**src/rtl/uart_rx.sv**
```systemverilog
// 8N1 UART receiver, OVERSAMPLE x baud, mid-bit sampling.
// Glitch-filtered start, stop-bit check, valid/ack holding register.
module uart_rx #(
  parameter int SERIAL_COMM = 115200,
  parameter int CLK_SPEED   = 100_000_000,
  parameter int OVERSAMPLE  = 16,
  parameter int DIV         = CLK_SPEED / (SERIAL_COMM * OVERSAMPLE)
) (
  input  logic       clk,
  input  logic       rst_n,
  input  logic       en,
  input  logic       rx,
  input  logic       rx_ack,
  output logic [7:0] rx_data,
  output logic       rx_valid,
  output logic       rx_busy,
  output logic       frame_err,
  output logic       overrun
);

  localparam int CW = (DIV > 1) ? $clog2(DIV) : 1;
  localparam int SW = $clog2(OVERSAMPLE);
  localparam logic [CW-1:0] CMAX = CW'(DIV - 1);
  localparam logic [SW-1:0] HALF = SW'(OVERSAMPLE / 2 - 1);
  localparam logic [SW-1:0] LAST = SW'(OVERSAMPLE - 1);

  typedef enum logic [2:0] {
    IDLE, START, DATA, STOP, BRK
  } state_t;

  state_t        state;
  logic          sync1;
  logic          rx_s;
  logic [CW-1:0] cnt;
  logic [SW-1:0] scnt;
  logic [2:0]    idx;
  logic [7:0]    shift;
  logic          tick;

  assign tick = (cnt == CMAX);

  always_ff @(posedge clk or negedge rst_n) begin
    if (!rst_n) begin
      state     <= IDLE;
      sync1     <= 1'b1;
      rx_s      <= 1'b1;
      cnt       <= '0;
      scnt      <= '0;
      idx       <= '0;
      shift     <= '0;
      rx_data   <= '0;
      rx_valid  <= 1'b0;
      rx_busy   <= 1'b0;
      frame_err <= 1'b0;
      overrun   <= 1'b0;
    end else if (!en) begin
      state     <= IDLE;
      sync1     <= 1'b1;
      rx_s      <= 1'b1;
      cnt       <= '0;
      scnt      <= '0;
      idx       <= '0;
      shift     <= '0;
      rx_valid  <= 1'b0;
      rx_busy   <= 1'b0;
      frame_err <= 1'b0;
      overrun   <= 1'b0;
    end else begin
      sync1     <= rx;
      rx_s      <= sync1;
      frame_err <= 1'b0;
      overrun   <= 1'b0;
      cnt       <= tick ? '0 : cnt + CW'(1);
      if (rx_ack)
        rx_valid <= 1'b0;
      case (state)
        IDLE: begin
          if (tick && !rx_s) begin
            state   <= START;
            scnt    <= '0;
            rx_busy <= 1'b1;
          end
        end
        START: begin
          if (tick) begin
            if (scnt == HALF) begin
              scnt <= '0;
              idx  <= '0;
              if (!rx_s) begin
                state <= DATA;
              end else begin
                state   <= IDLE;
                rx_busy <= 1'b0;
              end
            end else begin
              scnt <= scnt + SW'(1);
            end
          end
        end
        DATA: begin
          if (tick) begin
            if (scnt == LAST) begin
              shift[idx] <= rx_s;
              scnt       <= '0;
              if (idx == 3'd7)
                state <= STOP;
              else
                idx <= idx + 3'd1;
            end else begin
              scnt <= scnt + SW'(1);
            end
          end
        end
        STOP: begin
          if (tick) begin
            if (scnt == LAST) begin
              scnt <= '0;
              if (rx_s) begin
                rx_data  <= shift;
                rx_valid <= 1'b1;
                overrun  <= rx_valid && !rx_ack;
                state    <= IDLE;
                rx_busy  <= 1'b0;
              end else begin
                frame_err <= 1'b1;
                state     <= BRK;
              end
            end else begin
              scnt <= scnt + SW'(1);
            end
          end
        end
        BRK: begin
          // a held-low line must go idle before a new start is accepted
          if (rx_s) begin
            state   <= IDLE;
            rx_busy <= 1'b0;
          end
        end
        default: begin
          state   <= IDLE;
          rx_busy <= 1'b0;
        end
      endcase
    end
  end

endmodule

```
**config.mk**
```make
export PLATFORM = asap7
export DESIGN_NAME = uart_rx
export DESIGN_NICKNAME = d
export VERILOG_FILES = /design/src/rtl/uart_rx.sv
export SDC_FILE = /design/constraint.sdc
export NUM_CORES = 1
export LEC_CHECK = 0
export BUFFER_PORTS_ARGS = -buffer_cell BUFx2_ASAP7_75t_R
export CORE_ASPECT_RATIO = 1.5
export CORE_MARGIN = 1
export CORE_UTILIZATION = 55
export CORNER = TC
export DETAILED_ROUTE_END_ITERATION = 7
export PLACE_DENSITY = 0.78
export SLEW_MARGIN = 40
export SYNTH_ARGS = -nofsm -noshare
export SYNTH_HDL_FRONTEND = slang
export SYNTH_SLANG_ARGS = --single-unit
```
**constraint.sdc**
```tcl
# times in ps, capacitances in fF
create_clock -name clk -period 570 [get_ports clk]
set_clock_uncertainty 10 [all_clocks]
set_input_delay 57 -clock clk [delete_from_list [all_inputs] [get_ports clk]]
set_output_delay 57 -clock clk [all_outputs]
set_load 2 [all_outputs]
```
Word level (Yosys, flattened, before mapping)
Index checks and enable logic that the tools add are counted.
Word-level totals
  word-level logic and storage cells: 117
  input bits: 5
  output and inout bits: 12
  flip-flop bits (word level): 38
Operators by class
  $add $sub $neg: 3
  reductions and logical operators: 13
  magnitude comparators: 2
  multiplexer cells: 62
  eq/ne operators: 25
Operator list (count)
  $mux W3: 17
  $mux W8: 4
  $ne A3 B3 Y1 const B: 10
  $mux W1: 26
  $mux W4: 6
  $pmux W3 S5: 1
  $mux W6: 2
  $pmux W4 S3: 1
  $reduce_and A6 Y1: 2
  $reduce_and A9 Y1: 1
  $bwmux W8: 1
  $add A6 B1 Y6 const B: 1
  $eq A3 B2 Y1 const B: 2
  $eq A3 B3 Y1 const B: 2
  $eq A6 B6 Y1 const B: 1
  $ne A2 B1 Y1 const B: 3
  $pmux W3 S2: 1
  $pmux W1 S5: 1
  $reduce_and A5 Y1: 1
  $add A4 B1 Y4 const B: 1
  $eq A4 B3 Y1 const B: 1
  $eq A4 B4 Y1 const B: 1
  $lt A3 B4 Y1 const B: 1
  $ne A4 B2 Y1 const B: 1
  14 further kinds: 17

Longest topological paths before layout
Gate-level depths: netlist of the first run.
  depth after elaboration: 9
  mapped depth: 8
  depth with buffers taken out: 6

Worst setup path before layout of the first run
OpenSTA, ideal clock, no wires.
  kind: flip-flop to flip-flop
  start point: reg cnt[0]
  end point: reg shift[6]
  arrival: 295.5 ps
  slack: 244.6 ps
  stages on the path, launching flop included: 7
  clock period less this slack: 325.4 ps
  setup time: 20.0 ps
  required time: 540.0 ps
  cells stage by stage: DFFASRHQNx1 OR2x2 OR5x1 OR5x1 OR4x1 NAND2x1 OA211x2
On the way
  longest elaborated chain between the ends: 3
Ends and longest elaborated chain
  start: declaration: RTL line 34  | logic [CW-1:0] cnt;
  start signal: assignment: RTL line 73  | cnt <= tick ? '0 : cnt + CW'(1);
  $eq A6 B6 Y1: RTL line 40  | assign tick = (cnt == CMAX);
  $ne A2 B1 Y1 (no line)
  $reduce_and A3 Y1 (no line)
  end signal: indexed assignment: RTL line 103  | shift[idx] <= rx_s;
  end: declaration: RTL line 37  | logic [7:0] shift;
Every way passes these cells.
A chain may end at the register's enable or synchronous reset.

Worst setup path after layout of the first run
Ends and elaborated chain as after synthesis.

==> results of run 1 <==
## power breakdown
part	switching [mW]	internal [mW]
Sequential	0.00861	0.0542
Clock	0.0267	0.0229
Combinational	0.0312	0.0294
Total	0.0666	0.106
## layout by cell type, fill, tap and decap left out, types with 2 or more instances in the layout
master	instances
OA21x2	16
BUFx2	22
INVx1	35
OR4x1	7
NAND2x1	24
OR5x1	2
DFFASRHQNx1	38
NOR2x1	9
OA211x2	10
AND4x2	3
AO21x1	17
OR3x1	4
TIEHIx1	38
OAI21x1	2
OR2x2	4
AND5x1	3
AND3x1	16
AND2x2	8
AND4x1	4
## worst max-delay path by stage
stage                          start              endpoint  depth (start not counted)
finish              cnt[0]$_DFF_PN0_  shift[6]$_DFFE_PN0P_                          6
global route        cnt[0]$_DFF_PN0_  shift[7]$_DFFE_PN0P_                          6
CTS                 cnt[0]$_DFF_PN0_  shift[6]$_DFFE_PN0P_                          6
detailed placement  cnt[0]$_DFF_PN0_  shift[6]$_DFFE_PN0P_                          6
global placement    cnt[0]$_DFF_PN0_  shift[6]$_DFFE_PN0P_                          6
floorplan           cnt[0]$_DFF_PN0_  shift[6]$_DFFE_PN0P_                          6
## sequential cells by signal (all words and copies together), names as in the netlist, 3 cells and up
register / flops
rx_data: 8
state: 3
scnt: 4
idx: 3
cnt: 6
shift: 8
## logic make-up (layout without fill, tap and decap cells)
group	after synthesis	count (layout)	synth area share, %
flops	38	38	47.4
compound gates	49	49	16.6
simple gates	86	86	26.1
buf+inv	46	60	8.68
xor+xnor	2	2	1.06
other cells	1	38	0.144
## layer usage
layer / global-route usage [%] / vias to the layer above / share of wire (%)
M7: 0 / - / 0
M6: 0 / 0 / 0
M5: 2.02 / 0 / 2.2
M4: 1.88 / 11 / 6.4
M3: 16.9 / 92 / 56
M2: 14.2 / 1168 / 35
M1: - / 808 / -
## per-stage QoR
step / total power [mW] / hold WS [ps] / std cells / area, µm² / utilization [%]
2_1_floorplan: 0.120 / 20.3 / 259 / 32.0 / -
3_5_place_dp: 0.125 / 41.5 / 330 / 34.0 / 63.7
4_1_cts: 0.174 / 1.21 / 338 / 34.8 / 65.2
3_3_place_gp: 0.124 / 40.6 / 330 / 34.0 / 63.7
6_report: 0.173 / 13.3 / 339 / 34.9 / 65.4
5_1_grt: 0.180 / 12.6 / 339 / 34.9 / 65.4
## worst max-delay path, delay by kind of cell, from the launching register on
family | cells | cell delay [ps]
and+or+nand+nor | 5 | 238
DFF | 1 | 87
AOI/OAI and AO/OA | 1 | 28
## cell type report
type                       instances  share of cell area (%)
timing repair buffer              17                    3.55
sequential                        38                    41.3
clock inverter                     1                   0.251
tie                               38                    4.76
clock buffer                       7                    2.13
inverter                          35                    4.39
tap                               66                    5.51
multi-input combinational        137                    38.1
==> impl_metrics.json, run 1 <==
{
  "run_status": "finished clean",
  "grt_pass1_wl_um": 851,
  "grt_use_total_pct": 7.26,
  "crit_path_cell_trace": "OR2x2, OR5x1, OR5x1, OR4x1, NAND2x1, OA211x2",
  "critical_path.endpoint_type": "flip-flop",
  "netlist.area_leader.share_pct": 47.4,
  "final.setup.worst_slack_ps": 191,
  "drc": 0,
  "synth-seq-area-share_pct": 47.4,
  "critPathArrivalTime_ps": 407,
  "cts_sinks": 38,
  "boundaryPins": 17,
  "cts_hold_buf": 0,
  "initialDrtViolationCount": 63,
  "htree_num_levels": 2,
  "io_buffer_count": 16,
  "globalplace.congestion": 0.512,
  "tritoncts": "built",
  "synth_seq_cells": 38,
  "wl_um": 498,
  "critical_path_type": "flip-flop to flip-flop",
  "power.leakage_nw": 24.2,
  "hold_path_startpoint": "rx_ack",
  "insertedDiodeCount": 0,
  "fp.dieH_um": 11.1,
  "postCtsSetupBuffers": 0,
  "nets": 277,
  "final-max-slew-violation-count": 0,
  "layout_worst_path_cycle_share_pct": 66.5,
  "die_x_um": 8.07,
  "post-synth-top-count-cell": "DFFASRHQNx1",
  "setup_tns_ps": 0,
  "critical-path-slowest-cell": "DFFASRHQNx1",
  "synth.area.top_cells": "DFFASRHQNx1, NAND2x1, OA21x2, INVx1, AO21x1",
  "ys.warnings.count": 1,
  "placeableCoreArea_um2": 53.4,
  "hp-class": "primary input to flip-flop",
  "syn_avg_cell_area_um2": 0.137,
  "cts-buffers-inserted": 5,
  "hold-path-endpoint": "overrun$_DFF_PN0_",
  "worst_r2r_path_depth": 6,
  "worstSetupStartpointType": "flip-flop",
  "ir_worst_vdd_v": 0.00107,
  "routedLengthm2_um": 175,
  "clock_tree.buffer_depth": 2,
  "cp_data_required_time_ps": 598,
  "detailed_place_hpwl_um": 365,
  "mappedNetlistArea_um2": 30.4,
  "drt_first_pass_iters": 4,
  "regToRegStartpoint": "cnt[0]$_DFF_PN0_",
  "initial_util_pct": 56.9,
  "synth_largest_area_cell": "DFFASRHQNx1",
  "areaGrowthSynthToFinish_pct": 14.8,
  "fill_cells": 308,
  "rows": 33,
  "drive_above_1_share_pct": 26.4,
  "setup_viol_count_final": 0,
  "hold_viol": 0,
  "yosys_most_used_dff": "DFFASRHQNx1",
  "cp_max_fo": 11,
  "crit_top_cell": "OR5x1",
  "synth_cells": 222,
  "regToRegSetupSlack_ps": 191,
  "routed-wl-m3_um": 279,
  "clkSlewWorstSetupHoldPaths_ps": 37,
  "layout.area.seq_um2": 14.4,
  "power_density_nw_per_um2": 4960,
  "timing.hold.worst_path_depth": 4,
  "critical_path.max_stage_delay_ps": 87,
  "async_flop_share_pct": 100,
  "vias_per_cell": 6.13,
  "detail_routed_net_length_per_standard_cell_um": 1.47,
  "netlist_top_cells_count": "DFFASRHQNx1, INVx1, NAND2x1",
  "detailroute.wirelength.m4_um": 32,
  "post_synth_num_cell_types": 30,
  "finalWorstPathRequiredPeriod_ps": 379,
  "vias_after_detailed_routing": 2079,
  "worstMarginPinSlew_ps": 167,
  "grt_max_degree": 39,
  "detail-route-antenna-nets": 0,
  "maxCapViolations": 0,
  "clock_tree.root_cell": "BUFx2",
  "fmaxAchievable_mhz": 2640,
  "dp_slack_ps": 197,
  "globalRoute.totalOverflow": 0,
  "number_of_global_route_vias_before_repair": 1938,
  "cts_resized": 0,
  "setup_repair_after_global_routing_missed_its_margin": "no",
  "area_of_the_multi_input_gates_um2": 13.3,
  "r2r-end": "shift[6]$_DFFE_PN0P_",
  "die-area_um2": 89.6,
  "slew-limit-headroom_pct": 47.9,
  "worst_skew_pair.late_latency_ps": 54
}
No activity file was read; power rests on OpenSTA's default activity.
==> run 2, diff against run 1 <==
==> constraint.sdc (replaced) <==
# times in ps, capacitances in fF
create_clock -name clk -period 360 [get_ports clk]
set_clock_uncertainty 10 [all_clocks]
set_input_delay 36 -clock clk [delete_from_list [all_inputs] [get_ports clk]]
set_output_delay 36 -clock clk [all_outputs]
set_load 2 [all_outputs]
==> run 2 against run 1 <==
  * Clock power rose by 59%
  * Final cell count up 3.5%
  * Global-route usage increased by 0.099 points
  * Total power grew 63%
  * Core utilization is 1.9 points higher
  * Worst hold slack got worse by 2.6 ps
  * Combinational power is 80% higher
  * Largest power group is now combinational logic
==> impl_metrics.json, run 2 (synthesized netlist as in run 1, its figures left out) <==
{
  "worst_r2r_path_depth": 6,
  "nets": 289,
  "drive_above_1_share_pct": 29.5,
  "cp_data_required_time_ps": 388,
  "detailroute.wirelength.m4_um": 39,
  "maxCapViolations": 0,
  "cts_sinks": 38,
  "vias_after_detailed_routing": 2135,
  "routed-wl-m3_um": 283,
  "areaGrowthSynthToFinish_pct": 18.1,
  "routedLengthm2_um": 178,
  "detail_routed_net_length_per_standard_cell_um": 1.46,
  "placeableCoreArea_um2": 53.4,
  "power_density_nw_per_um2": 7840,
  "detailed_place_hpwl_um": 367,
  "grt_use_total_pct": 7.36,
  "wl_um": 513,
  "tritoncts": "built",
  "critical_path.endpoint_type": "flip-flop",
  "ir_worst_vdd_v": 0.00189,
  "globalplace.congestion": 0.506,
  "clock_tree.buffer_depth": 2,
  "clock_tree.root_cell": "BUFx2",
  "slew-limit-headroom_pct": 45.9,
  "initial_util_pct": 56.9,
  "power.leakage_nw": 25.7,
  "setup_viol_count_final": 0,
  "grt_pass1_wl_um": 860,
  "critical_path_type": "flip-flop to flip-flop",
  "number_of_global_route_vias_before_repair": 2005,
  "most_frequent_cells_in_the_layout": "DFFASRHQNx1, TIEHIx1, INVx1",
  "critPathArrivalTime_ps": 358,
  "hold_path_startpoint": "en",
  "r2r-end": "state[1]$_DFFE_PN0P_",
  "htree_num_levels": 2,
  "fill_cells": 300,
  "rows": 33,
  "boundaryPins": 17,
  "regToRegSetupSlack_ps": 30,
  "timing.hold.worst_path_depth": 3,
  "vias_per_cell": 6.08,
  "hold-worst-slack_ps": 10.6,
  "globalRoute.totalOverflow": 0,
  "die-area_um2": 89.6,
  "detail-route-antenna-nets": 0,
  "setup_tns_ps": 0,
  "cp_max_fo": 6,
  "setup_repair_after_global_routing_missed_its_margin": "no",
  "initialDrtViolationCount": 65,
  "worstSetupStartpointType": "flip-flop",
  "drc": 0,
  "final-max-slew-violation-count": 0,
  "hold_viol": 0,
  "finalWorstPathRequiredPeriod_ps": 330,
  "regToRegStartpoint": "scnt[0]$_DFFE_PN0P_",
  "hold-path-endpoint": "rx_s$_DFF_PN1_",
  "hp-class": "primary input to flip-flop",
  "dp_slack_ps": 41.2,
  "fmaxAchievable_mhz": 3030,
  "cts_resized": 0,
  "die_x_um": 8.07,
  "io_buffer_count": 16,
  "fp.dieH_um": 11.1,
  "clkSlewWorstSetupHoldPaths_ps": 38,
  "layout_top_registers": "rx_data x8, shift x8, cnt x6",
  "layout_worst_path_cycle_share_pct": 91.7,
  "worst_skew_pair.late_latency_ps": 55,
  "cts-buffers-inserted": 5,
  "final.setup.worst_slack_ps": 29.7,
  "insertedDiodeCount": 0,
  "worstMarginPinSlew_ps": 173,
  "grt_max_degree": 39,
  "drt_first_pass_iters": 3,
  "run_status": "finished clean"
}
run 2: changes by cell type in the layout (fill, tap and decap cells not counted), sizes merged:
cell | previous run | this run
BUF | 24 | 36
run 2: repair_timing:
item	CTS	global route
hold buffers	5	0
setup buffers	0	0
hold endpoints to repair	7	0
run 2: power by group:
part,internal [mW],switching (mW),leakage [nW]
combinational,0.0514,0.0580,19.1
clock,0.0363,0.0429,0.989
sequential,0.0858,0.00690,5.59
run 2: stage by stage:
| stage | total power [mW] | util, % | instance area [µm²] | std cells |
|---|---|---|---|---|
| 2_1_floorplan | 0.191 | - | 32.0 | 259 |
| 3_3_place_gp | 0.202 | 65.0 | 34.7 | 338 |
| 3_5_place_dp | 0.202 | 65.0 | 34.7 | 338 |
| 4_1_cts | 0.280 | 67.2 | 35.9 | 351 |
| 5_1_grt | 0.290 | 67.2 | 35.9 | 351 |
| 6_report | 0.281 | 67.2 | 35.9 | 351 |
run 2: worst max path at each step:
stage	start	endpoint	slack, ps	cells past startpoint
4_1_cts	scnt[0]$_DFFE_PN0P_	state[1]$_DFFE_PN0P_	33	6
5_1_grt	scnt[0]$_DFFE_PN0P_	state[1]$_DFFE_PN0P_	26	6
3_3_place_gp	scnt[0]$_DFFE_PN0P_	state[1]$_DFFE_PN0P_	45	6
3_5_place_dp	scnt[0]$_DFFE_PN0P_	state[1]$_DFFE_PN0P_	41	6
2_1_floorplan	cnt[0]$_DFF_PN0_	shift[6]$_DFFE_PN0P_	35	6
6_report	scnt[0]$_DFFE_PN0P_	state[1]$_DFFE_PN0P_	30	6
run 2: area by class of cell:
type	count	area, µm²	area share (%)
Clock buffer	7	0.744	2.07
Clock inverter	1	0.0875	0.244
Inverter	35	1.53	4.26
Multi-Input combinational cell	137	13.3	37.1
Sequential cell	38	14.4	40.1
Tap cell	66	1.92	5.36
Tie cell	38	1.66	4.63
Timing Repair Buffer	29	2.23	6.21
run 2: metal layers:
metal	GRT usage [%]	vias up	share of wire (%)
M1	-	832	-
M2	14.4	1185	35
M3	17.1	104	55
M4	1.97	14	7.6
M5	2.16	0	2.3
M6	0	0	0
M7	0	-	0
run 2: critical path, cell delays in order, from the launching register on:
cell	delay, ps
DFFASRHQNx1	84
OR4x1	57
OA211x2	38
OA211x2	36
OR3x2	44
NOR2x1	19
OA21x2	24
==> run 3, diff against run 2 <==
--- a/config.mk
+++ b/config.mk
@@ -5,13 +5,13 @@
 export SDC_FILE = /design/constraint.sdc
 export NUM_CORES = 1
 export LEC_CHECK = 0
+export ABC_AREA = 1
 export BUFFER_PORTS_ARGS = -buffer_cell BUFx2_ASAP7_75t_R
 export CORE_ASPECT_RATIO = 1.5
-export CORE_MARGIN = 1
 export CORE_UTILIZATION = 55
 export CORNER = TC
 export DETAILED_ROUTE_END_ITERATION = 7
-export PLACE_DENSITY = 0.78
+export PLACE_DENSITY = 0.77
 export SLEW_MARGIN = 40
 export SYNTH_ARGS = -nofsm -noshare
 export SYNTH_HDL_FRONTEND = slang
==> run 3 against run 2 <==
  * Non-clock buffer count down 7
  * Routed wire length rose by 3.5%
  * Worst hold slack worse by 4.9 ps
  * Critical path type unchanged
  * Largest power group unchanged
==> impl_metrics.json, run 3 <==
{
  "run_status": "finished clean",
  "total_switching_power_uw": 133,
  "ys.warnings.count": 1,
  "yosys.area_share.adder_pct": 0,
  "rows": 36,
  "tritoncts": "built",
  "vias_per_cell": 5.66,
  "critical_path_type": "flip-flop to flip-flop",
  "async_flop_share_pct": 100,
  "hold_viol": 0,
  "cts_sinks": 38,
  "fin_total_pwr_uw": 307,
  "layout_worst_path_cycle_share_pct": 87.5,
  "cp_max_fo": 6,
  "clkSlewWorstSetupHoldPaths_ps": 35,
  "hold_path_startpoint": "rx",
  "dpl_cell_area_um2": 39.9,
  "r2r-end": "state[0]$_DFFE_PN0P_",
  "synth_compound_area_share_pct": 16.9,
  "cts-buffers-inserted": 5,
  "synth.area.top_cells": "DFFASRHQNx1, OAI21x1, NAND2x1, NOR2x1, AND3x1",
  "synth_xor_area_share_pct": 1.36,
  "grt_pass1_wl_um": 934,
  "post-synth-top-count-cell": "DFFASRHQNx1",
  "number_of_global_route_vias_before_repair": 2160,
  "layout_top_registers": "rx_data x8, shift x8, cnt x6",
  "worst_skew_pair.late_latency_ps": 53,
  "die_x_um": 8.55,
  "combinational_family_with_the_most_area_after_synthesis": "simple AND/OR/NAND/NOR gates",
  "vias_after_detailed_routing": 2243,
  "post_synth_num_cell_types": 30,
  "clock_tree.buffer_depth": 2,
  "synth_largest_area_cell": "DFFASRHQNx1",
  "critical-path-slowest-cell": "DFFASRHQNx1",
  "io_buffer_count": 16,
  "setup_viol_count_final": 0,
  "fp.dieH_um": 11.8,
  "detail-route-antenna-nets": 0,
  "clock_tree.root_cell": "BUFx2",
  "slew-limit-headroom_pct": 46.9,
  "hold-path-endpoint": "sync1$_DFF_PN1_",
  "synth_seq_cells": 38,
  "drc": 0,
  "nets": 328,
  "seqPwrFrac_pct": 33.6,
  "boundaryPins": 17,
  "ir_worst_vdd_v": 0.00284,
  "hp-class": "primary input to flip-flop",
  "power.leakage_nw": 27.8,
  "yosys_most_used_dff": "DFFASRHQNx1",
  "maxCapViolations": 0,
  "setup_repair_after_global_routing_missed_its_margin": "no",
  "initialDrtViolationCount": 13,
  "path_delay_family": "simple AND/OR/NAND/NOR gates",
  "critical_path.max_stage_delay_ps": 81,
  "detail_routed_net_length_per_standard_cell_um": 1.34,
  "finalWorstPathRequiredPeriod_ps": 315,
  "final-max-slew-violation-count": 0,
  "combinationalPowerShare_pct": 40.8,
  "detailed_place_hpwl_um": 436,
  "fmaxAchievable_mhz": 3170,
  "grt_use_total_pct": 7.33,
  "cts_resized": 0,
  "intPower_uw": 174,
  "power_density_nw_per_um2": 7510,
  "cp_data_required_time_ps": 386,
  "regToRegStartpoint": "cnt[1]$_DFF_PN0_",
  "critPathArrivalTime_ps": 341,
  "globalRoute.totalOverflow": 0,
  "grt_max_degree": 39,
  "worstSetupStartpointType": "flip-flop",
  "critical_path.endpoint_type": "flip-flop",
  "worstMarginPinSlew_ps": 170,
  "p_sw_share_pct": 43.4,
  "synth-seq-area-share_pct": 40.8,
  "synth-simple-area-share_pct": 33.5,
  "syn_avg_cell_area_um2": 0.134,
  "regToRegSetupSlack_ps": 45,
  "globalplace.congestion": 0.497,
  "areaGrowthSynthToFinish_pct": 15.8,
  "worst_r2r_path_depth": 9,
  "drive_above_1_share_pct": 22.2,
  "htree_num_levels": 2,
  "initial_util_pct": 56.1,
  "most_frequent_cells_in_the_layout": "DFFASRHQNx1, TIEHIx1, INVx1",
  "insertedDiodeCount": 0,
  "synth_cells": 264,
  "wl_um": 531,
  "cts_hold_buf": 3,
  "netlist.area_leader.share_pct": 40.8,
  "count_of_buffering_cells_on_the_critical_path_with_inverters_included": 2,
  "postCtsSetupBuffers": 0,
  "setup_tns_ps": 0,
  "drt_first_pass_iters": 3,
  "stdcell_area_um2": 40.9,
  "power.clock.fraction_pct": 25.6,
  "netlist_top_cells_count": "DFFASRHQNx1, INVx1, NAND2x1",
  "placeableCoreArea_um2": 63.0,
  "fill_cells": 374,
  "timing.hold.worst_path_depth": 3,
  "mappedNetlistArea_um2": 35.3,
  "crit_path_cell_trace": "INVx3, NOR2x2, NAND3x2, NAND2x2, AOI21x1, NOR2x2, INVx3, OAI21x1, NAND2x2",
  "die-area_um2": 101
}
## run 3: cell count changes after synthesis, moves of 7 or more
cell / delta
OA21x2: -14
NAND3x1: +7
OA211x2: -10
NOR2x1: +17
OAI21x1: +23
OR4x1: -7
NOR2x2: +8
## run 3: how the worst max path moves through the flow
stage	startpoint	end	slack [ps]	cells past startpoint
CTS	cnt[1]$_DFF_PN0_	state[0]$_DFFE_PN0P_	45	9
global route	cnt[1]$_DFF_PN0_	state[0]$_DFFE_PN0P_	34	9
detailed placement	cnt[1]$_DFF_PN0_	state[0]$_DFFE_PN0P_	50	9
global placement	state[2]$_DFFE_PN0P_	idx[0]$_DFFE_PN0P_	52	8
finish	cnt[1]$_DFF_PN0_	state[0]$_DFFE_PN0P_	45	9
floorplan	cnt[1]$_DFF_PN0_	state[0]$_DFFE_PN0P_	64	9
## run 3: layer usage
metal	up-vias	global-route usage (%)	wire (µm)
M6	0	0	0
M1	915	-	-
M5	0	2.21	14
M3	53	18.3	323
M2	1260	12.9	174
M4	15	1.71	19
M7	-	0	0
## run 3: logic make-up after synthesis
family,count (synthesis)
buf+inv,49
compound gates,56
simple gates,117
flops,38
other cells,1
xor+xnor,3
## run 3: worst reg2reg max path, delay by kind of cell (launching register included)
| kind | cells | stage delay (ps) |
|---|---|---|
| simple gates | 5 | 117 |
| flops | 1 | 81 |
| compound gates | 2 | 57 |
| buf+inv | 2 | 33 |
## run 3: final cells by class
cell class / count / area, µm² / area share (%)
Multi-Input combinational cell: 176 / 18.3 / 44.7
Inverter: 42 / 1.97 / 4.81
Timing Repair Buffer: 22 / 1.65 / 4.03
Clock inverter: 1 / 0.0875 / 0.214
Clock buffer: 7 / 0.744 / 1.82
Tap cell: 72 / 2.10 / 5.13
Tie cell: 38 / 1.66 / 4.06
Sequential cell: 38 / 14.4 / 35.2
## run 3: power groups by stage
stage	Sequential, mW	Clock (mW)	Combinational (mW)
global placement	0.106	0	0.124
global route	0.104	0.0827	0.132
detailed placement	0.106	0	0.125
finish	0.103	0.0785	0.125
CTS	0.103	0.0797	0.126
floorplan	0.105	0	0.110
## run 3: stage by stage
| step | instances | util (%) | hold slack [ps] | setup slack (ps) |
|---|---|---|---|---|
| 6_report | 396 | 65.0 | 5.74 | 44.9 |
| 5_1_grt | 396 | 65.0 | 2.85 | 34.0 |
| 4_1_cts | 396 | 65.0 | 4.26 | 45.0 |
| 3_5_place_dp | 385 | 63.3 | 40.6 | 49.7 |
| 3_3_place_gp | 385 | 63.3 | 40.0 | 52.1 |
| 2_1_floorplan | 301 | - | -0.668 | 64.5 |
